File: src/rtl/pwm_pkg.sv
// Shared constants and helpers for the PWM voice bank.
package pwm_pkg;

   localparam int unsigned NUM_VOICES  = 8;
   localparam int unsigned CTRL_W      = 16;
   localparam int unsigned EN_BIT      = 15;
   localparam int unsigned HP_MSB      = 14;
   localparam int unsigned HP_LSB      = 0;
   localparam int unsigned HP_W        = HP_MSB - HP_LSB + 1;
   localparam int unsigned LEVEL_W     = 4;
   localparam int unsigned FRAME_SLOTS = 8;

   // A control word only produces a tone when enabled with a non-zero half-period.
   function automatic logic ctrl_active(input logic [CTRL_W-1:0] c);
      return c[EN_BIT] && (c[HP_MSB:HP_LSB] != '0);
   endfunction

   // Number of voices currently high.
   function automatic logic [LEVEL_W-1:0] count_high(input logic [NUM_VOICES-1:0] v);
      logic [LEVEL_W-1:0] n;
      n = '0;
      for (int unsigned i = 0; i < NUM_VOICES; i++) begin
         n = n + LEVEL_W'(v[i]);
      end
      return n;
   endfunction

endpackage

File: src/rtl/pwm_voice.sv
// One square-wave voice: shadowed control word, phase counter and toggle.
module pwm_voice
   import pwm_pkg::*;
(
   input  logic              clk,
   input  logic              rst,
   input  logic              tick,
   input  logic [CTRL_W-1:0] ctrl,
   output logic              wave
);

   logic [CTRL_W-1:0] shadow;
   logic [HP_W-1:0]   phase;
   logic              active;
   logic              at_end;

   assign active = ctrl_active(shadow);
   assign at_end = (phase == (shadow[HP_MSB:HP_LSB] - HP_W'(1)));

   // Advance on each tick; the shadow only reloads at a half-cycle boundary
   // or while idle, so period changes never cut a half-cycle short.
   always_ff @(posedge clk or posedge rst) begin
      if (rst) begin
         shadow <= '0;
         phase  <= '0;
         wave   <= 1'b0;
      end else if (tick) begin
         if (!active) begin
            phase  <= '0;
            wave   <= 1'b0;
            shadow <= ctrl;
         end else if (at_end) begin
            phase  <= '0;
            wave   <= ~wave;
            shadow <= ctrl;
         end else begin
            phase  <= phase + HP_W'(1);
         end
      end
   end

endmodule

File: src/rtl/pwm_voice_bank.sv
// Eight PWM-register driven tone voices mixed into one PWM audio pin.
module pwm_voice_bank
   import pwm_pkg::*;
#(
   parameter int unsigned PRESCALE = 100,
   parameter int unsigned FRAME    = FRAME_SLOTS
)(
   input  logic                  clk,
   input  logic                  rst,
   input  logic [CTRL_W-1:0]     pwm_reg0,
   input  logic [CTRL_W-1:0]     pwm_reg1,
   input  logic [CTRL_W-1:0]     pwm_reg2,
   input  logic [CTRL_W-1:0]     pwm_reg3,
   input  logic [CTRL_W-1:0]     pwm_reg4,
   input  logic [CTRL_W-1:0]     pwm_reg5,
   input  logic [CTRL_W-1:0]     pwm_reg6,
   input  logic [CTRL_W-1:0]     pwm_reg7,
   output logic [NUM_VOICES-1:0] voice_out,
   output logic [LEVEL_W-1:0]    mix_level,
   output logic                  tick,
   output logic                  audio_pwm
);

   localparam int unsigned SLOT_W   = $clog2(FRAME);
   localparam logic [15:0] PRE_LAST = 16'(PRESCALE - 1);
   localparam logic [SLOT_W-1:0] SLOT_LAST = SLOT_W'(FRAME - 1);

   logic [15:0]         pre_cnt;
   logic [15:0]         pre_next;
   logic [CTRL_W-1:0]   ctrl [NUM_VOICES];
   logic [SLOT_W-1:0]   slot;
   logic [LEVEL_W-1:0]  level_latched;

   assign ctrl[0] = pwm_reg0;
   assign ctrl[1] = pwm_reg1;
   assign ctrl[2] = pwm_reg2;
   assign ctrl[3] = pwm_reg3;
   assign ctrl[4] = pwm_reg4;
   assign ctrl[5] = pwm_reg5;
   assign ctrl[6] = pwm_reg6;
   assign ctrl[7] = pwm_reg7;

   // Next prescaler count, wrapping after PRESCALE-1.
   always_comb begin
      pre_next = (pre_cnt == PRE_LAST) ? '0 : pre_cnt + 16'd1;
   end

   // Prescaler; tick is registered so it is high exactly while the count sits at PRESCALE-1.
   always_ff @(posedge clk or posedge rst) begin
      if (rst) begin
         pre_cnt <= '0;
         tick    <= 1'b0;
      end else begin
         pre_cnt <= pre_next;
         tick    <= (pre_next == PRE_LAST);
      end
   end

   for (genvar g = 0; g < NUM_VOICES; g++) begin : g_voice
      pwm_voice u_voice (
         .clk  (clk),
         .rst  (rst),
         .tick (tick),
         .ctrl (ctrl[g]),
         .wave (voice_out[g])
      );
   end

   // Mixer: count of high voices, one clk behind voice_out.
   always_ff @(posedge clk or posedge rst) begin
      if (rst) begin
         mix_level <= '0;
      end else begin
         mix_level <= count_high(voice_out);
      end
   end

   // Output modulator: level is frozen at the last slot and used for the whole next frame.
   always_ff @(posedge clk or posedge rst) begin
      if (rst) begin
         slot          <= '0;
         level_latched <= '0;
         audio_pwm     <= 1'b0;
      end else begin
         slot      <= (slot == SLOT_LAST) ? '0 : slot + SLOT_W'(1);
         audio_pwm <= (LEVEL_W'(slot) < level_latched);
         if (slot == SLOT_LAST) begin
            level_latched <= mix_level;
         end
      end
   end

endmodule
File: config.mk
export PLATFORM = asap7
export DESIGN_NAME = pwm_voice_bank
export DESIGN_NICKNAME = d
export VERILOG_FILES = /design/src/rtl/pwm_pkg.sv /design/src/rtl/pwm_voice.sv /design/src/rtl/pwm_voice_bank.sv
export SDC_FILE = /design/constraint.sdc
export NUM_CORES = 1
export LEC_CHECK = 0
export ABC_AREA = 1
export BUFFER_PORTS_ARGS = -buffer_cell BUFx3_ASAP7_75t_R
export CAP_MARGIN = 0
export CORE_MARGIN = 0.75
export CORE_UTILIZATION = 62
export CORNER = TC
export CTS_CLUSTER_SIZE = 28
export DETAILED_ROUTE_END_ITERATION = 10
export PLACE_DENSITY = 0.9
export SLEW_MARGIN = 15
export SYNTH_ARGS = -nofsm -noshare
export SYNTH_HDL_FRONTEND = slang
export SYNTH_SLANG_ARGS = --single-unit
export TNS_END_PERCENT = 1
File: constraint.sdc
# times in ps, capacitances in fF
create_clock -name clk -period 960 [get_ports clk]
set_clock_uncertainty 5 [all_clocks]
set_input_delay 96 -clock clk [delete_from_list [all_inputs] [get_ports clk]]
set_output_delay 96 -clock clk [all_outputs]
set_load 5 [all_outputs]
File: asap7_excerpts/config.mk
# Excerpt of asap7/config.mk
# A value set with ?= is a default, which the design's own settings replace.
export DONT_USE_CELLS          = *x1p*_ASAP7* *xp*_ASAP7*
export DONT_USE_CELLS          += SDF* ICG*
export IO_PLACER_H             ?= M4
export IO_PLACER_V             ?= M5
export PLACE_DENSITY ?= 0.60
export MIN_ROUTING_LAYER       ?= M2
export MIN_CLK_ROUTING_LAYER   ?= M4
export MAX_ROUTING_LAYER       ?= M7
File: asap7_excerpts/tech.lef
# Excerpt of asap7/lef/asap7_tech_1x_201209.lef
LAYER M1
  TYPE ROUTING ;
  DIRECTION VERTICAL ;
  PITCH 0.036 ;
  WIDTH 0.018 ;
END M1
LAYER M2
  TYPE ROUTING ;
  DIRECTION HORIZONTAL ;
  WIDTH 0.018 ;
  PITCH 0.045 0.036 ;
END M2
LAYER M3
  TYPE ROUTING ;
  DIRECTION VERTICAL ;
  PITCH 0.036 ;
  WIDTH 0.018 ;
END M3
LAYER M4
  TYPE ROUTING ;
  DIRECTION HORIZONTAL ;
  PITCH 0.048 ;
  WIDTH 0.024 ;
END M4
LAYER M5
  TYPE ROUTING ;
  DIRECTION VERTICAL ;
  PITCH 0.048 ;
  WIDTH 0.024 ;
END M5
LAYER M6
  TYPE ROUTING ;
  DIRECTION HORIZONTAL ;
  PITCH 0.064 ;
  WIDTH 0.032 ;
END M6
LAYER M7
  TYPE ROUTING ;
  DIRECTION VERTICAL ;
  PITCH 0.064 ;
  WIDTH 0.032 ;
  TYPE ROUTING ;
  DIRECTION VERTICAL ;
END M7
# Excerpt of asap7/lef/asap7sc7p5t_28_R_1x_220121a.lef
SITE asap7sc7p5t
  CLASS CORE ;
  SIZE 0.054 BY 0.270 ;
END asap7sc7p5t
File: asap7_excerpts/setRC.tcl
# Excerpt of asap7/setRC.tcl
# kohm/um and fF/um, for estimates until the routed wires are extracted.
set_layer_rc -layer M2 -resistance 4.62311E-02 -capacitance 1.84542E-01
set_layer_rc -layer M3 -resistance 3.63251E-02 -capacitance 1.53955E-01
set_layer_rc -layer M4 -resistance 2.03083E-02 -capacitance 1.89434E-01
set_layer_rc -layer M5 -resistance 1.93005E-02 -capacitance 1.71593E-01
set_layer_rc -layer M6 -resistance 1.18619E-02 -capacitance 1.76146E-01
set_layer_rc -layer M7 -resistance 1.25311E-02 -capacitance 1.47030E-01
set_wire_rc -signal -resistance 3.23151E-02 -capacitance 1.73323E-01
set_wire_rc -clock -resistance 5.13971E-02 -capacitance 1.44549E-01
File: asap7_excerpts/cells.lib
/* Excerpt of the cell library that the flow read, with its values unchanged. Cells: for some kinds
   of gate, the type with the most total area after synthesis (run 1). Some cells of the worst setup
   path after synthesis (run 1) are included. Delay tables are given for some arcs of that path, cut
   to the rows and columns near its slews and loads. Of an arc's conditions, only those that set its
   delay on the path are kept. All files have the units and conditions of the first. Other cells,
   attributes and tables are omitted. */
/* asap7/lib/NLDM/asap7sc7p5t_AO_RVT_TT_nldm_211120.lib.gz */
library (asap7sc7p5t_AO_RVT_TT_nldm_211120) {
  delay_model : table_lookup;
  capacitive_load_unit (1,ff);
  leakage_power_unit : "1pW";
  time_unit : "1ps";
  voltage_unit : "1V";
  nom_temperature : 25;
  nom_voltage : 0.7;
  operating_conditions (PVT_0P7V_25C) {
    process : 1;
    temperature : 25;
    voltage : 0.7;
  }
  lu_table_template (delay_template_7x7_x1) {
    variable_1 : input_net_transition;
    variable_2 : total_output_net_capacitance;
  }
  cell (AOI21x1_ASAP7_75t_R) {
    area : 0.11664;
    pin (Y) {
      direction : output;
      function : "(!A1 * !B) + (!A2 * !B)";
      max_capacitance : 23.04;
      timing () {
        related_pin : "A2";
        timing_sense : negative_unate;
        timing_type : combinational;
        cell_rise (delay_template_7x7_x1) {
          index_1 ("5, 10, 20, 40");
          index_2 ("0.36, 0.72, 1.44, 2.88, 5.76, 11.52");
          values ( \
            "8.81627, 10.2534, 13.0825, 18.6841, 29.846, 52.1161", \
            "10.205, 11.6247, 14.4887, 20.0967, 31.2791, 53.5571", \
            "12.4691, 14.1163, 17.1697, 22.8172, 33.9947, 56.2696", \
            "15.6743, 17.6764, 21.3561, 27.8388, 39.3208, 61.6117" \
          );
        }
      }
    }
    pin (A1) {
      direction : input;
      capacitance : 1.11252;
    }
    pin (A2) {
      direction : input;
      capacitance : 0.963289;
    }
    pin (B) {
      direction : input;
      capacitance : 1.13437;
    }
  }
}
/* asap7/lib/NLDM/asap7sc7p5t_INVBUF_RVT_TT_nldm_220122.lib.gz */
library (asap7sc7p5t_INVBUF_RVT_TT_nldm_211120) {
  lu_table_template (delay_template_7x7_x1) {
    variable_1 : input_net_transition;
    variable_2 : total_output_net_capacitance;
  }
  cell (BUFx4f_ASAP7_75t_R) {
    area : 0.11664;
    pin (Y) {
      direction : output;
      function : "A";
      max_capacitance : 184.32;
      timing () {
        related_pin : "A";
        timing_sense : positive_unate;
        timing_type : combinational;
        cell_fall (delay_template_7x7_x1) {
          index_1 ("20, 40");
          index_2 ("5.76, 11.52, 23.04");
          values ( \
            "25.9408, 31.1485, 40.7929", \
            "32.2832, 37.5894, 47.3104" \
          );
        }
      }
    }
    pin (A) {
      direction : input;
      capacitance : 1.00419;
    }
  }
}
/* asap7/lib/NLDM/asap7sc7p5t_SEQ_RVT_TT_nldm_220123.lib */
library (asap7sc7p5t_SEQ_RVT_TT_nldm_220123) {
  lu_table_template (delay_template_7x7) {
    variable_1 : input_net_transition;
    variable_2 : total_output_net_capacitance;
  }
  cell (DFFASRHQNx1_ASAP7_75t_R) {
    area : 0.37908;
    leakage_power () {
      value : 288.555;
    }
    pin (QN) {
      direction : output;
      function : "IQN";
      max_capacitance : 46.08;
      timing () {
        related_pin : "CLK";
        timing_sense : non_unate;
        timing_type : rising_edge;
        cell_fall (delay_template_7x7) {
          index_1 ("5, 10, 20");
          index_2 ("1.44, 2.88, 5.76");
          values ( \
            "58.133, 67.2161, 80.6453", \
            "59.8579, 68.9454, 82.3745", \
            "63.2169, 72.3062, 85.7377" \
          );
        }
      }
    }
    pin (CLK) {
      direction : input;
      capacitance : 0.462899;
    }
    pin (D) {
      direction : input;
      capacitance : 0.561679;
    }
    pin (RESETN) {
      direction : input;
      capacitance : 0.73979;
    }
    pin (SETN) {
      direction : input;
      capacitance : 1.07945;
    }
    ff (IQN,IQNN) {
      clear : "!SETN";
      clocked_on : "CLK";
      next_state : "!D";
      preset : "!RESETN";
    }
  }
}
/* asap7/lib/NLDM/asap7sc7p5t_SIMPLE_RVT_TT_nldm_211120.lib.gz */
library (asap7sc7p5t_SIMPLE_RVT_TT_nldm_211120) {
  lu_table_template (delay_template_7x7_x1) {
    variable_1 : input_net_transition;
    variable_2 : total_output_net_capacitance;
  }
  cell (NAND2x2_ASAP7_75t_R) {
    area : 0.1458;
    pin (Y) {
      direction : output;
      function : "(!A) + (!B)";
      max_capacitance : 92.16;
      timing () {
        related_pin : "B";
        timing_sense : negative_unate;
        timing_type : combinational;
        cell_rise (delay_template_7x7_x1) {
          index_1 ("10, 20, 40, 80");
          index_2 ("1.44, 2.88");
          values ( \
            "10.295, 13.3457", \
            "13.4508, 16.9193", \
            "17.9853, 22.6464", \
            "24.4276, 30.8978" \
          );
        }
      }
    }
    pin (A) {
      direction : input;
      capacitance : 1.92205;
    }
    pin (B) {
      direction : input;
      capacitance : 2.03952;
    }
  }
  cell (NAND3x1_ASAP7_75t_R) {
    area : 0.16038;
    leakage_power () {
      value : 116.986;
    }
    pin (Y) {
      direction : output;
      function : "(!A) + (!B) + (!C)";
      max_capacitance : 46.08;
    }
    pin (A) {
      direction : input;
      capacitance : 1.29358;
    }
    pin (B) {
      direction : input;
      capacitance : 1.26033;
    }
    pin (C) {
      direction : input;
      capacitance : 1.208;
    }
  }
  cell (NOR2x1_ASAP7_75t_R) {
    area : 0.08748;
    pin (Y) {
      direction : output;
      function : "(!A * !B)";
      max_capacitance : 46.08;
      timing () {
        related_pin : "A";
        timing_sense : negative_unate;
        timing_type : combinational;
        cell_fall (delay_template_7x7_x1) {
          index_1 ("10, 20, 40");
          index_2 ("1.44, 2.88, 5.76");
          values ( \
            "12.9493, 17.715, 27.2421", \
            "16.4268, 21.2972, 30.6636", \
            "21.9899, 28.065, 37.7846" \
          );
        }
      }
      timing () {
        related_pin : "B";
        timing_sense : negative_unate;
        timing_type : combinational;
        cell_fall (delay_template_7x7_x1) {
          index_1 ("10, 20, 40, 80");
          index_2 ("0.72, 1.44, 2.88");
          values ( \
            "9.06089, 11.5417, 16.4448", \
            "11.6821, 14.8341, 19.867", \
            "15.2783, 19.5744, 26.2043", \
            "20.1884, 25.9605, 35.1044" \
          );
        }
      }
    }
    pin (A) {
      direction : input;
      capacitance : 1.00136;
    }
    pin (B) {
      direction : input;
      capacitance : 1.01718;
    }
  }
  cell (XOR2x2_ASAP7_75t_R) {
    area : 0.16038;
    leakage_power () {
      value : 239.295;
    }
    pin (Y) {
      direction : output;
      function : "(A * !B) + (!A * B)";
      max_capacitance : 92.16;
      timing () {
        related_pin : "A";
        timing_sense : positive_unate;
        timing_type : combinational;
        when : "!B";
        cell_fall (delay_template_7x7_x1) {
          index_1 ("20, 40, 80");
          index_2 ("1.44, 2.88");
          values ( \
            "30.7629, 34.3756", \
            "37.2892, 40.904", \
            "47.2866, 51.0769" \
          );
        }
      }
    }
    pin (A) {
      direction : input;
      capacitance : 0.920837;
    }
    pin (B) {
      direction : input;
      capacitance : 0.972031;
    }
  }
}
**Use of the excerpt's cells after synthesis (run 1)**

Cells by type:

| cell | count | total area (µm²) |
|---|---|---|
| DFFASRHQNx1 | 285 | 108.038 |
| XOR2x2 | 214 | 34.321 |
| NAND3x1 | 178 | 28.548 |
| NOR2x1 | 241 | 21.083 |
| AOI21x1 | 60 | 6.998 |
| NAND2x2 | 20 | 2.916 |
| BUFx4f | 2 | 0.233 |
| other types (32) | 1,213 | 108.096 |
| all cells | 2,213 | 310.233 |

**Worst setup path after synthesis (run 1), arc by arc**

Ideal clock, no wire load.

- Kind: reg2reg
- Launch clock arrival: 0.0 ps

Arc by arc:

| cell | arc | transitions | slew at the input (ps) | load (fF) | arc delay (ps) |
|---|---|---|---|---|---|
| DFFASRHQNx1 | CLK to QN | rise to fall | 0.0 | 3.49 | 68.3 |
| NAND2x1 | A to Y | fall to rise | 42.0 | 1.98 | 28.4 |
| NOR2x1 | A to Y | rise to fall | 31.1 | 3.05 | 25.6 |
| NAND3x2 | B to Y | fall to rise | 29.6 | 3.88 | 26.4 |
| NOR2x2 | B to Y | rise to fall | 35.9 | 3.55 | 20.2 |
| NAND2x2 | B to Y | fall to rise | 24.0 | 2.81 | 17.9 |
| NOR2x1 | B to Y | rise to fall | 27.4 | 0.99 | 14.4 |
| NAND2x1 | B to Y | fall to rise | 19.8 | 3.34 | 24.4 |
| NOR2x2 | B to Y | rise to fall | 39.6 | 3.73 | 21.6 |
| XOR2x2 | A to Y | fall to fall | 23.1 | 2.28 | 33.9 |
| NAND2x1 | B to Y | fall to rise | 14.8 | 1.02 | 13.0 |
| NOR2x1 | B to Y | rise to fall | 18.1 | 0.96 | 12.2 |
| AOI21x1 | A2 to Y | fall to rise | 13.2 | 8.40 | 42.3 |
| NOR2x2 | B to Y | rise to fall | 78.5 | 5.06 | 32.7 |
| BUFx4f | A to Y | fall to fall | 35.6 | 10.09 | 34.9 |
| AOI21x1 | A2 to Y | fall to rise | 22.0 | 0.56 | 13.7 |

- Arrival time: 430.0 ps
- Data required time: 931.6 ps
- Setup slack: 501.6 ps

==> results of run 1 <==
-- power by group --
group	switching (mW)	total, mW	internal, mW
clock	0.128	0.278	0.150
sequential	0	0.241	0.241
combinational	0.0202	0.0310	0.0106
total	0.149	0.550	0.401
-- routing by layer --
layer	vias to the layer above	part of all wire [%]	track usage (%)
M1	7322	-	-
M2	10340	35	24.15
M3	780	55	25.03
M4	110	7.4	1.616
M5	0	2.6	1.669
M6	0	0	0
M7	-	0	0
-- Yosys cell counts (all sizes together) --
cell         n  area [um^2]
INV        346        15.15
XNOR2       27        4.345
DFFASRHQN  285        108.0
AND2        28        2.508
NAND3      186        30.88
AND5         2       0.2333
OR4          9       0.9185
XOR2       214        34.32
NAND2      325        29.60
OR5          2       0.2333
AOI21       60        6.998
AND3        28        2.449
OR2          7       0.6124
AOI22        1       0.1458
FA           3       0.6124
NOR2       285        27.50
AND4        14        1.429
AO221        1       0.1458
OA22         1       0.1458
AOI211      11        1.925
AO22         1       0.1312
TIEHI        1      0.04374
NOR3        29        5.438
BUF         81        7.042
OR3         27        2.362
OAI21      203        23.68
AO21        22        1.925
OA21        14        1.429
-- cells by family (layout without fill, tap and decap cells) --
group	after synthesis	after routing	share of synthesized area [%]
compound gates	314	314	11.77
other cells	1	285	0.01410
xor+xnor	241	241	12.46
fa+ha+maj	3	3	0.1974
buf+inv	427	529	7.153
simple gates	942	942	33.57
flops	285	285	34.82
-- state kept, by name, summed over array words and instances (netlist names) --
signal,count
g_voice.u_voice.wave,8
pre_cnt,16
tick,1
g_voice.u_voice.phase,120
slot,3
mix_level,4
audio_pwm,1
g_voice.u_voice.shadow,128
level_latched,4
-- final timing paths --
path,slack (ps),start,end,cells after the start
worst min register to register,53,slot[0]$_DFF_PP0_,slot[0]$_DFF_PP0_,0
worst max register to register,384,g_voice[1].u_voice.shadow[1]$_DFFE_PP0P_,g_voice[1].u_voice.phase[9]$_DFFE_PP0P_,14
max in group asynchronous,639,rst,g_voice[0].u_voice.shadow[7]$_DFFE_PP0P_,4
worst min-delay path,19,pwm_reg0[15],g_voice[0].u_voice.shadow[15]$_DFFE_PP0P_,3
worst max-delay path,378,tick$_DFF_PP0_,tick,4
min in group asynchronous,20,rst,g_voice[7].u_voice.shadow[7]$_DFFE_PP0P_,2
-- layout make-up --
type                       instances  area [um^2]  share of cell area (%)
multi-input combinational       1500        180.0                   52.65
sequential                       285        108.0                   31.61
inverter                         346        15.24                   4.458
timing repair buffer             152        13.59                   3.976
tie                              285        12.47                   3.647
clock buffer                      25        6.692                   1.958
tap                              164        4.782                   1.399
clock inverter                     6        1.035                  0.3029
-- worst max-delay path: stages, from the launching register on --
cell and delay (ps):
DFFASRHQNx1 69, BUFx3 74, INVx4 87, BUFx6f 81, BUFx3 48
==> results by group, run 1 <==
STA
  • Min cycle time layout: 581.6 ps
  • Post-Route Setup TNS: 0 ps
  • RSZ-0062 raised after global routing: no
  • Worst-margin pin slew: 266.1 ps
  • Final worst slack: 378.4 ps
  • Setup-failing EPs final: 0
  • Final Max Tran Viols: 0
  • Peak Freq: 1719 MHz
  • WHS: 19.05 ps
  • Slew Limit Headroom: 16.83%
  • Final period util: 60.59%
  • Final hold violation count: 0

Floorplan
  • Starting density of the core: 62.68%
  • Die height: 23.87 um
  • Die area: 569.7 um^2
  • Boundary pin count: 144
  • Die width: 23.87 um
  • Core ar.: 495.0 um^2
  • Cell row count: 82

Synthesis
  • Warnings from Yosys: 1
  • Mapped Avg Cell Area: 0.1402 um^2
  • Unique cell type count in the Yosys netlist: 39
  • FF+latch count, synth: 285
  • Post-Syn Area: 310.2 um^2
  • Register area share after synthesis: 34.82%
  • Mapped Cells: 2213

Placement
  • Dpl cells: 2732
  • Setup WS pre-CTS: 390.1 ps
  • Post-DP Area: 334.1 um^2
  • RePlAce Congestion: 0.5483
  • # port buffers: 143
  • Hpwl dp: 3.728 mm

Route
  • Total number of vias: 18550
  • Mean routed wirelength per cell: 1.796 um
  • First DRT Iteration DRCs: 337
  • M2 Wirelength: 1.739 mm
  • M4 routed WL: 369 um
  • Post-route DRC: 0
  • 1st-pass router iterations: 4
  • Routed Wire Length: 4.961 mm
  • Vias per cell: 6.713
  • Antenna viol nets, final: 0
  • M3 Wirelength: 2.722 mm

Final layout
  • Area Overhead vs Synth: 10.17%
  • Most common cell after layout, fill and taps aside: INVx1
  • Fin util: 69.06%
  • # diodes: 0
  • Fillers: 2345
  • Final Non-Filler Cells: 2763
  • # nets final: 2721
  • Design area: 341.8 um^2
  • Commonest non-fill, non-tap cells in the layout: INVx1 (343), NAND2x1 (305), DFFASRHQNx1 (285), TIEHIx1 (285), NOR2x1 (241)
  • Share of layout cells above drive strength 1: 21.32%

Global route
  • Largest net degree at the start of global routing: 147
  • GRT overflow: 0
  • First-pass GRT wire length: 8.348 mm
  • Vias in the first global route: 18380
  • GR Util All Layers: 10.85%

Clocking
  • TritonCTS Buffers: 18
  • Clk sink count: 285
  • H-tree depth: 1
  • Clock root buffer: BUFx8
  • CTS Buffer Depth: 3
  • Post-CTS setup buffer count: 0
  • CTS resizes: 0
  • Clock latency at the later pin of the worst-skew pair: 90 ps
  • Clock slew at reported path FFs: 16 ps
  • CTS Hold Buffers Added: 0
  • CTS tree: built

Critical path
  • CP required: 859 ps
  • Startpoint types: flip-flop
  • Crit end category: output pin
  • Critical Setup Path Class: flip-flop to output pin
  • Crit-path max FO: 66
  • CP Data Arrival Time: 481 ps

Worst hold path
  • Type of the tightest min-delay check: primary input to flip-flop

Pwr
  • Leakage: 274.3 nW
  • Maximum vdd drop: 0.001470 V
  • Total power: 549.8 uW
  • Pwr dens: 1609 nW/um^2

Job
  • Max Cap Viol: 0

Run status
  • Status: completed
Power figures use the tool's default switching activity.
==> run 2: changes to the inputs <==
--- a/config.mk
+++ b/config.mk
@@ -5,15 +5,15 @@
 export SDC_FILE = /design/constraint.sdc
 export NUM_CORES = 1
 export LEC_CHECK = 0
-export ABC_AREA = 1
+export ABC_AREA = 0
 export BUFFER_PORTS_ARGS = -buffer_cell BUFx3_ASAP7_75t_R
 export CAP_MARGIN = 0
 export CORE_MARGIN = 0.75
-export CORE_UTILIZATION = 62
+export CORE_UTILIZATION = 55
 export CORNER = TC
 export CTS_CLUSTER_SIZE = 28
 export DETAILED_ROUTE_END_ITERATION = 10
-export PLACE_DENSITY = 0.9
+export PLACE_DENSITY = 0.85
 export SLEW_MARGIN = 15
 export SYNTH_ARGS = -nofsm -noshare
 export SYNTH_HDL_FRONTEND = slang
==> constraint.sdc (replaced) <==
# times in ps, capacitances in fF
create_clock -name clk -period 520 [get_ports clk]
set_clock_uncertainty 5 [all_clocks]
set_input_delay 52 -clock clk [delete_from_list [all_inputs] [get_ports clk]]
set_output_delay 52 -clock clk [all_outputs]
set_load 5 [all_outputs]
==> results by group, run 2 <==
Critical path
  • Critical Setup Path Class: flip-flop to flip-flop
  • Critical path cell sequence: AND4x1 > AND5x1 > XNOR2x2 > OR5x1 > OR5x1 > AO21x1 > BUFx3 > NAND2x1 > OA21x2
  • Crit end category: flip-flop
  • Crit path top cell by count: OR5x1
  • Worst setup path end: g_voice[5].u_voice.shadow[3]$_DFFE_PP0P_
  • Startpoint types: flip-flop
  • CP Data Arrival Time: 545 ps (+65 ps)
  • R2R Setup Slk: 37 ps (-347 ps)
  • FF-to-FF path depth: 9 (-5)
  • CP required: 582 ps (-277 ps)
  • Crit-path max FO: 29 (-56%)
  • Critical path startpoint: g_voice[5].u_voice.shadow[6]$_DFFE_PP0P_
  • Crit path largest cell delay: 81 ps (-5 ps)
  • FF-to-FF Start: g_voice[5].u_voice.shadow[6]$_DFFE_PP0P_
  • Reg2reg end: g_voice[5].u_voice.shadow[3]$_DFFE_PP0P_
  • CP max stage cell: DFFASRHQNx1

Floorplan
  • Die area: 543.6 um^2 (-4.6%)
  • Die height: 23.32 um (-2.3%)
  • Die width: 23.32 um (-2.3%)
  • Cell row count: 80 (-2.4%)
  • Starting density of the core: 55.69% (-7.0 points)
  • Boundary pin count: 144 (unchanged)
  • Core ar.: 470.1 um^2 (-5.0%)

Final layout
  • Final Non-Filler Cells: 2556 (-7.5%)
  • Multi-input logic area: 141.5 um^2 (-21%)
  • Largest Register: g_voice.u_voice.shadow
  • # nets final: 2518 (-7.5%)
  • Commonest non-fill, non-tap cells in the layout: DFFASRHQNx1 (285), TIEHIx1 (285), BUFx2 (221), BUFx3 (171), NAND2x1 (162)
  • Area Overhead vs Synth: 18.86%
  • Flip-flop and latch area: 108.0 um^2 (unchanged)
  • Largest register FFs: 128 (unchanged)
  • Share of layout cells above drive strength 1: 38.56% (+17 points)
  • Fillers: 2243 (-4.3%)
  • # diodes: 0 (unchanged)
  • Biggest regs: g_voice.u_voice.shadow: 128 flops, g_voice.u_voice.phase: 120 flops, pre_cnt: 16 flops

Clocking
  • Clock root buffer: BUFx8
  • Clock latency at the later pin of the worst-skew pair: 90 ps (about the same)
  • CTS resizes: 0 (unchanged)
  • Clock slew at reported path FFs: 17 ps (about the same)
  • TritonCTS Buffers: 18 (unchanged)
  • Clk sink count: 285 (unchanged)
  • CTS Buffer Depth: 3 (unchanged)
  • Post-CTS setup buffer count: 0 (unchanged)
  • CTS tree: built
  • H-tree depth: 1 (unchanged)
  • CTS Hold Buffers Added: 219 (+219)

Route
  • Mean routed wirelength per cell: 1.955 um (+8.9%)
  • First DRT Iteration DRCs: 565 (+68%)
  • Routed Wire Length: 4.996 mm (+0.71%)
  • 1st-pass router iterations: 4 (unchanged)
  • Post-route DRC: 0 (unchanged)
  • Antenna viol nets, final: 0 (unchanged)
  • Vias per cell: 7.321 (+9.1%)
  • Total number of vias: 18710 (+0.90%)

Synthesis
  • Asr flop ratio synth: 100.0% (unchanged)
  • Mapped Avg Cell Area: 0.1479 um^2 (+5.5%)
  • Yosys top cell area share: 41.27% (+6.4 points)
  • Register area share after synthesis: 41.27% (+6.4 points)
  • Top-count cell post-synth: DFFASRHQNx1
  • Unique cell type count in the Yosys netlist: 40 (+2.6%)
  • Synth area leader: DFFASRHQNx1
  • Ys flop type: DFFASRHQNx1
  • Area contributors post-synth: DFFASRHQNx1 (41%), XNOR2x2 (7.0%), XOR2x2 (6.5%), NAND2x1 (5.4%), OA21x2 (4.6%)
  • Mapped Cells: 1770 (-20%)
  • Warnings from Yosys: 1 (unchanged)
  • Most frequent cells after synthesis: DFFASRHQNx1 (285), NAND2x1 (162), INVx1 (124)
  • Post-Syn Area: 261.8 um^2 (-16%)
  • FF+latch count, synth: 285 (unchanged)

STA
  • Final Max Tran Viols: 0 (unchanged)
  • Min cycle time layout: 483.0 ps
  • Final hold violation count: 0 (unchanged)
  • Slew Limit Headroom: 41.31% (+24 points)
  • Final worst slack: 36.97 ps (-341.4 ps)
  • Peak Freq: 2070 MHz
  • RSZ-0062 raised after global routing: no
  • Post-Route Setup TNS: 0 ps (unchanged)
  • Worst-margin pin slew: 187.8 ps (-78.31 ps)
  • Final period util: 92.89%
  • Setup-failing EPs final: 0 (unchanged)

Run status
  • Status: completed

Pwr
  • Maximum vdd drop: 0.005007 V (+240%)
  • Leakage: 280.7 nW (+2.3%)
  • Pwr dens: 3023 nW/um^2 (+88%)

Global route
  • Largest net degree at the start of global routing: 97 (-34%)
  • Vias in the first global route: 17640 (-4.0%)
  • First-pass GRT wire length: 8.196 mm (-1.8%)
  • GRT overflow: 0 (unchanged)
  • GR Util All Layers: 11.05% (+0.20 points)

Placement
  • Setup WS pre-CTS: 45.12 ps (-345.0 ps)
  • RePlAce Congestion: 0.5585 (+1.9%)
  • Dpl cells: 2305 (-16%)
  • # port buffers: 143 (unchanged)
  • Hpwl dp: 3.521 mm (-5.6%)

Job
  • Max Cap Viol: 0 (unchanged)

Worst hold path
  • Type of the tightest min-delay check: primary input to async pin
## run 2: cell types whose count changed in the layout (fill, tap and decap cells not counted), sizes merged, moves of 95 or more
| cell | before | now |
|---|---|---|
| BUF | 177 | 419 |
| NOR2 | 285 | 37 |
| INV | 350 | 130 |
| AND3 | 28 | 123 |
| XOR2 | 214 | 106 |
| OA21 | 14 | 117 |
| NAND3 | 186 | 15 |
| OAI21 | 203 | 52 |
| NAND2 | 325 | 162 |
## run 2: how the worst min path moves through the flow
stage,depth (start not counted),startpoint,end
after floorplan,1,g_voice[4].u_voice.shadow[15]$_DFFE_PP0P_,g_voice[4].u_voice.shadow[15]$_DFFE_PP0P_
after global placement,1,level_latched[3]$_DFFE_PP0P_,audio_pwm$_DFF_PP0_
after detailed placement,1,level_latched[3]$_DFFE_PP0P_,audio_pwm$_DFF_PP0_
after CTS,3,pwm_reg7[6],g_voice[7].u_voice.shadow[6]$_DFFE_PP0P_
after global routing,3,pwm_reg3[3],g_voice[3].u_voice.shadow[3]$_DFFE_PP0P_
final,4,rst,g_voice[4].u_voice.shadow[8]$_DFFE_PP0P_
## run 2: cells by family (layout without fill, tap and decap cells)
kind of cell	Yosys count	in the layout	synth area share, %
xor gates and xnor gates	221	221	13.54
and+or+nand+nor	709	709	25.63
adders and majority gates	8	8	0.4845
other	1	285	0.01671
buffers and inverters	208	550	4.662
AOI/OAI and AO/OA	338	338	14.40
DFF	285	285	41.27
## run 2: area by class of cell
class	instances	area share [%]
tap	160	1.499
clock inverter	7	0.2811
multi-input combinational	1276	45.48
sequential	285	34.72
inverter	124	1.781
tie	285	4.006
timing repair buffer	395	10.15
clock buffer	24	2.085
## run 2: through the flow
stage               power [mW]  instance area (um^2)  util, %  hold slack (ps)
detailed placement      0.4129                 287.8    61.22            52.94
global route            0.9689                 311.2    66.19           0.1959
global placement        0.4129                 287.8    61.22            52.10
finish                  0.9405                 311.2    66.19            4.692
CTS                     0.9436                 311.1    66.18           0.7339
floorplan               0.3860                 274.2        -            50.33
## run 2: metal layers
metal  wire length, um  global-route usage [%]
M7                   0                       0
M6                   0                       0
M3                2671                   24.54
M2                1797                   25.72
M5                 121                   1.608
M4                 405                   1.819
## run 2: critical path: cells and delay by family, from the launching register on
kind | cells | cell delay, ps
flip-flops | 1 | 81
XOR/XNOR | 1 | 38
AND/OR/NAND/NOR | 5 | 228
buffers and inverters | 1 | 44
AO/OA/AOI/OAI | 2 | 54
## run 2: where the power goes
part | switching [mW] | internal, mW
clock network | 0.238 | 0.269
logic | 0.0411 | 0.0404
registers | 0 | 0.352
total | 0.280 | 0.661
==> run 3: changes to the inputs <==
--- a/config.mk
+++ b/config.mk
@@ -5,15 +5,15 @@
 export SDC_FILE = /design/constraint.sdc
 export NUM_CORES = 1
 export LEC_CHECK = 0
-export ABC_AREA = 0
 export BUFFER_PORTS_ARGS = -buffer_cell BUFx3_ASAP7_75t_R
 export CAP_MARGIN = 0
 export CORE_MARGIN = 0.75
-export CORE_UTILIZATION = 55
+export CORE_UTILIZATION = 57
 export CORNER = TC
+export CTS_BUF_LIST = BUFx8_ASAP7_75t_R
 export CTS_CLUSTER_SIZE = 28
 export DETAILED_ROUTE_END_ITERATION = 10
-export PLACE_DENSITY = 0.85
+export PLACE_DENSITY = 0.88
 export SLEW_MARGIN = 15
 export SYNTH_ARGS = -nofsm -noshare
 export SYNTH_HDL_FRONTEND = slang
==> results by group, run 3 (same netlist as run 2, synthesis figures left out) <==
Run status
  • Status: completed

STA
  • RSZ-0062 raised after global routing: no
  • Post-Route Setup TNS: 0 ps (unchanged)
  • Worst-margin pin slew: 164.1 ps (-23.68 ps)
  • Final Max Tran Viols: 0 (unchanged)
  • Final hold violation count: 0 (unchanged)
  • Peak Freq: 2074 MHz (+0.16%)
  • Final period util: 92.74% (-0.15 points)
  • Final worst slack: 37.73 ps (+0.7642 ps)
  • Slew Limit Headroom: 48.71% (+7.4 points)
  • Min cycle time layout: 482.3 ps (-0.7642 ps)
  • WHS: 4.761 ps (+0.06861 ps)
  • Setup-failing EPs final: 0 (unchanged)

Clocking
  • Clock slew at reported path FFs: 15 ps (-2 ps)
  • TritonCTS Buffers: 38 (+20)
  • Clock root buffer: BUFx8
  • Clock latency at the later pin of the worst-skew pair: 83 ps (-6 ps)
  • H-tree depth: 2 (+1)
  • Post-CTS setup buffer count: 0 (unchanged)
  • Clk sink count: 285 (unchanged)
  • CTS Buffer Depth: 3 (unchanged)
  • CTS tree: built

Pwr
  • Total power: 1.025 mW (+9.0%)
  • Sw Ratio: 27.75% (-2.0 points)
  • Pwr dens: 3290 nW/um^2 (+8.9%)
  • Part of the power in registers: 34.4% (-3.0 points)
  • Power share of the combinational group: 7.6% (-1.1 points)
  • Maximum vdd drop: 0.003063 V (-39%)
  • Internal Power: 740.3 uW (+12%)
  • Net Sw Power: 284.5 uW (+1.8%)
  • Leakage: 281.3 nW (+0.21%)
  • Clk pwr share: 58.0% (+4.1 points)

Placement
  • Setup WS pre-CTS: 47.59 ps (+2.466 ps)
  • Dpl cells: 2297 (-0.35%)
  • # port buffers: 143 (unchanged)
  • Post-DP Area: 287.4 um^2 (-0.12%)
  • Hpwl dp: 3.460 mm (-1.7%)
  • RePlAce Congestion: 0.5623 (+0.68%)

Route
  • M3 Wirelength: 2.717 mm (+1.7%)
  • 1st-pass router iterations: 4 (unchanged)
  • Vias per cell: 7.443 (+1.7%)
  • M4 routed WL: 498 um (+23%)
  • First DRT Iteration DRCs: 427 (-24%)
  • Total number of vias: 18990 (+1.5%)
  • Routed Wire Length: 5.129 mm (+2.7%)
  • Mean routed wirelength per cell: 2.010 um (+2.8%)
  • Antenna viol nets, final: 0 (unchanged)
  • M2 Wirelength: 1.767 mm (-1.7%)
  • Post-route DRC: 0 (unchanged)

Critical path
  • Critical path cell sequence: AND4x1 > AND4x1 > XNOR2x2 > OR3x1 > OR5x1 > OA21x2 > NOR2x1 > OA21x2
  • CP required: 578 ps (-4 ps)
  • CP max stage cell: DFFASRHQNx1
  • Startpoint types: flip-flop
  • Crit path largest cell delay: 78 ps (-3 ps)
  • CP Data Arrival Time: 540 ps (-5 ps)
  • Crit-path max FO: 16 (-45%)
  • Critical Setup Path Class: flip-flop to flip-flop
  • Crit end category: flip-flop

Floorplan
  • Die area: 525.8 um^2 (-3.3%)
  • Core ar.: 456.1 um^2 (-3.0%)
  • Die width: 22.93 um (-1.7%)
  • Boundary pin count: 144 (unchanged)
  • Die height: 22.93 um (-1.7%)
  • Starting density of the core: 57.39% (+1.7 points)
  • Cell row count: 79 (-1.3%)

Global route
  • GRT overflow: 0 (unchanged)
  • Vias in the first global route: 17720 (+0.47%)
  • GR Util All Layers: 11.66% (+0.61 points)
  • First-pass GRT wire length: 8.369 mm (+2.1%)
  • Largest net degree at the start of global routing: 145 (+49%)

Final layout
  • Fillers: 2092 (-6.7%)
  • Area Overhead vs Synth: 19.02%
  • # diodes: 0 (unchanged)
  • # nets final: 2500 (-0.71%)
  • Design area: 311.6 um^2 (+0.14%)
  • Largest register FFs: 128 (unchanged)
  • Share of layout cells above drive strength 1: 38.30% (-0.26 points)
  • Largest Register: g_voice.u_voice.shadow
  • Final Non-Filler Cells: 2552 (-0.16%)
  • Fin util: 68.31% (+2.1 points)
  • Biggest regs: g_voice.u_voice.shadow: 128 flops, g_voice.u_voice.phase: 120 flops, pre_cnt: 16 flops
  • Commonest non-fill, non-tap cells in the layout: DFFASRHQNx1 (285), TIEHIx1 (285), BUFx2 (187), NAND2x1 (162), BUFx3 (162)

Job
  • Max Cap Viol: 0 (unchanged)

Worst hold path
  • Type of the tightest min-delay check: primary input to flip-flop
[run 3: cell types whose count changed in the layout (fill, tap and decap cells not counted), sizes merged]
cell and change:
INV +8, BUF -9, CKINVDC -1
[run 3: critical path, delay by kind of cell (launching register included)]
family | cells | cell delay, ps
and+or+nand+nor | 5 | 248
DFF | 1 | 78
AOI/OAI and AO/OA | 2 | 87
xor gates and xnor gates | 1 | 36
[run 3: path summary, 6_finish.rpt]
kind | start | endpoint | slack [ps] | cells after the start
worst max register to register | g_voice[3].u_voice.shadow[1]$_DFFE_PP0P_ | g_voice[3].u_voice.shadow[11]$_DFFE_PP0P_ | 38 | 8
worst min register to register | g_voice[4].u_voice.shadow[15]$_DFFE_PP0P_ | g_voice[4].u_voice.shadow[15]$_DFFE_PP0P_ | 54 | 1
worst min-delay path | pwm_reg3[15] | g_voice[3].u_voice.shadow[15]$_DFFE_PP0P_ | 5 | 3
min in group asynchronous | rst | g_voice[5].u_voice.shadow[0]$_DFFE_PP0P_ | 10 | 4
worst max-delay path | g_voice[3].u_voice.shadow[1]$_DFFE_PP0P_ | g_voice[3].u_voice.shadow[11]$_DFFE_PP0P_ | 38 | 8
max in group asynchronous | rst | g_voice[7].u_voice.shadow[1]$_DFFE_PP0P_ | 306 | 6
[run 3: per-layer routing]
layer	global-route usage [%]	vias to the layer above	part of all wire (%)
M7	0	-	0
M6	0	0	0
M5	2.363	0	2.8
M4	2.376	156	9.7
M3	25.20	1193	53
M2	26.95	10590	34
M1	-	7053	-
[run 3: power by group through the flow]
| stage | sequential (mW) | clock (mW) | combinational, mW |
|---|---|---|---|
| finish | 0.352 | 0.594 | 0.0784 |
| global route | 0.352 | 0.624 | 0.0833 |
| CTS | 0.352 | 0.599 | 0.0741 |
| detailed placement | 0.361 | 0 | 0.0520 |
| global placement | 0.361 | 0 | 0.0518 |
| floorplan | 0.361 | 0 | 0.0249 |
[run 3: final cells by class]
| cell class | count | area, um^2 | share of cell area, % |
|---|---|---|---|
| Sequential cell | 285 | 108.0 | 34.67 |
| Inverter | 124 | 5.540 | 1.778 |
| Clock inverter | 14 | 0.8311 | 0.2667 |
| Tap cell | 158 | 4.607 | 1.479 |
| Multi-Input combinational cell | 1276 | 141.5 | 45.41 |
| Tie cell | 285 | 12.47 | 4.001 |
| Clock buffer | 53 | 9.273 | 2.976 |
| Timing Repair Buffer | 357 | 29.32 | 9.410 |
[run 3: repair_timing]
action / in CTS / in global routing
endpoints found under the hold margin: 149 / 32
gates resized for setup: 0 / 0
hold buffers: 174 / 13
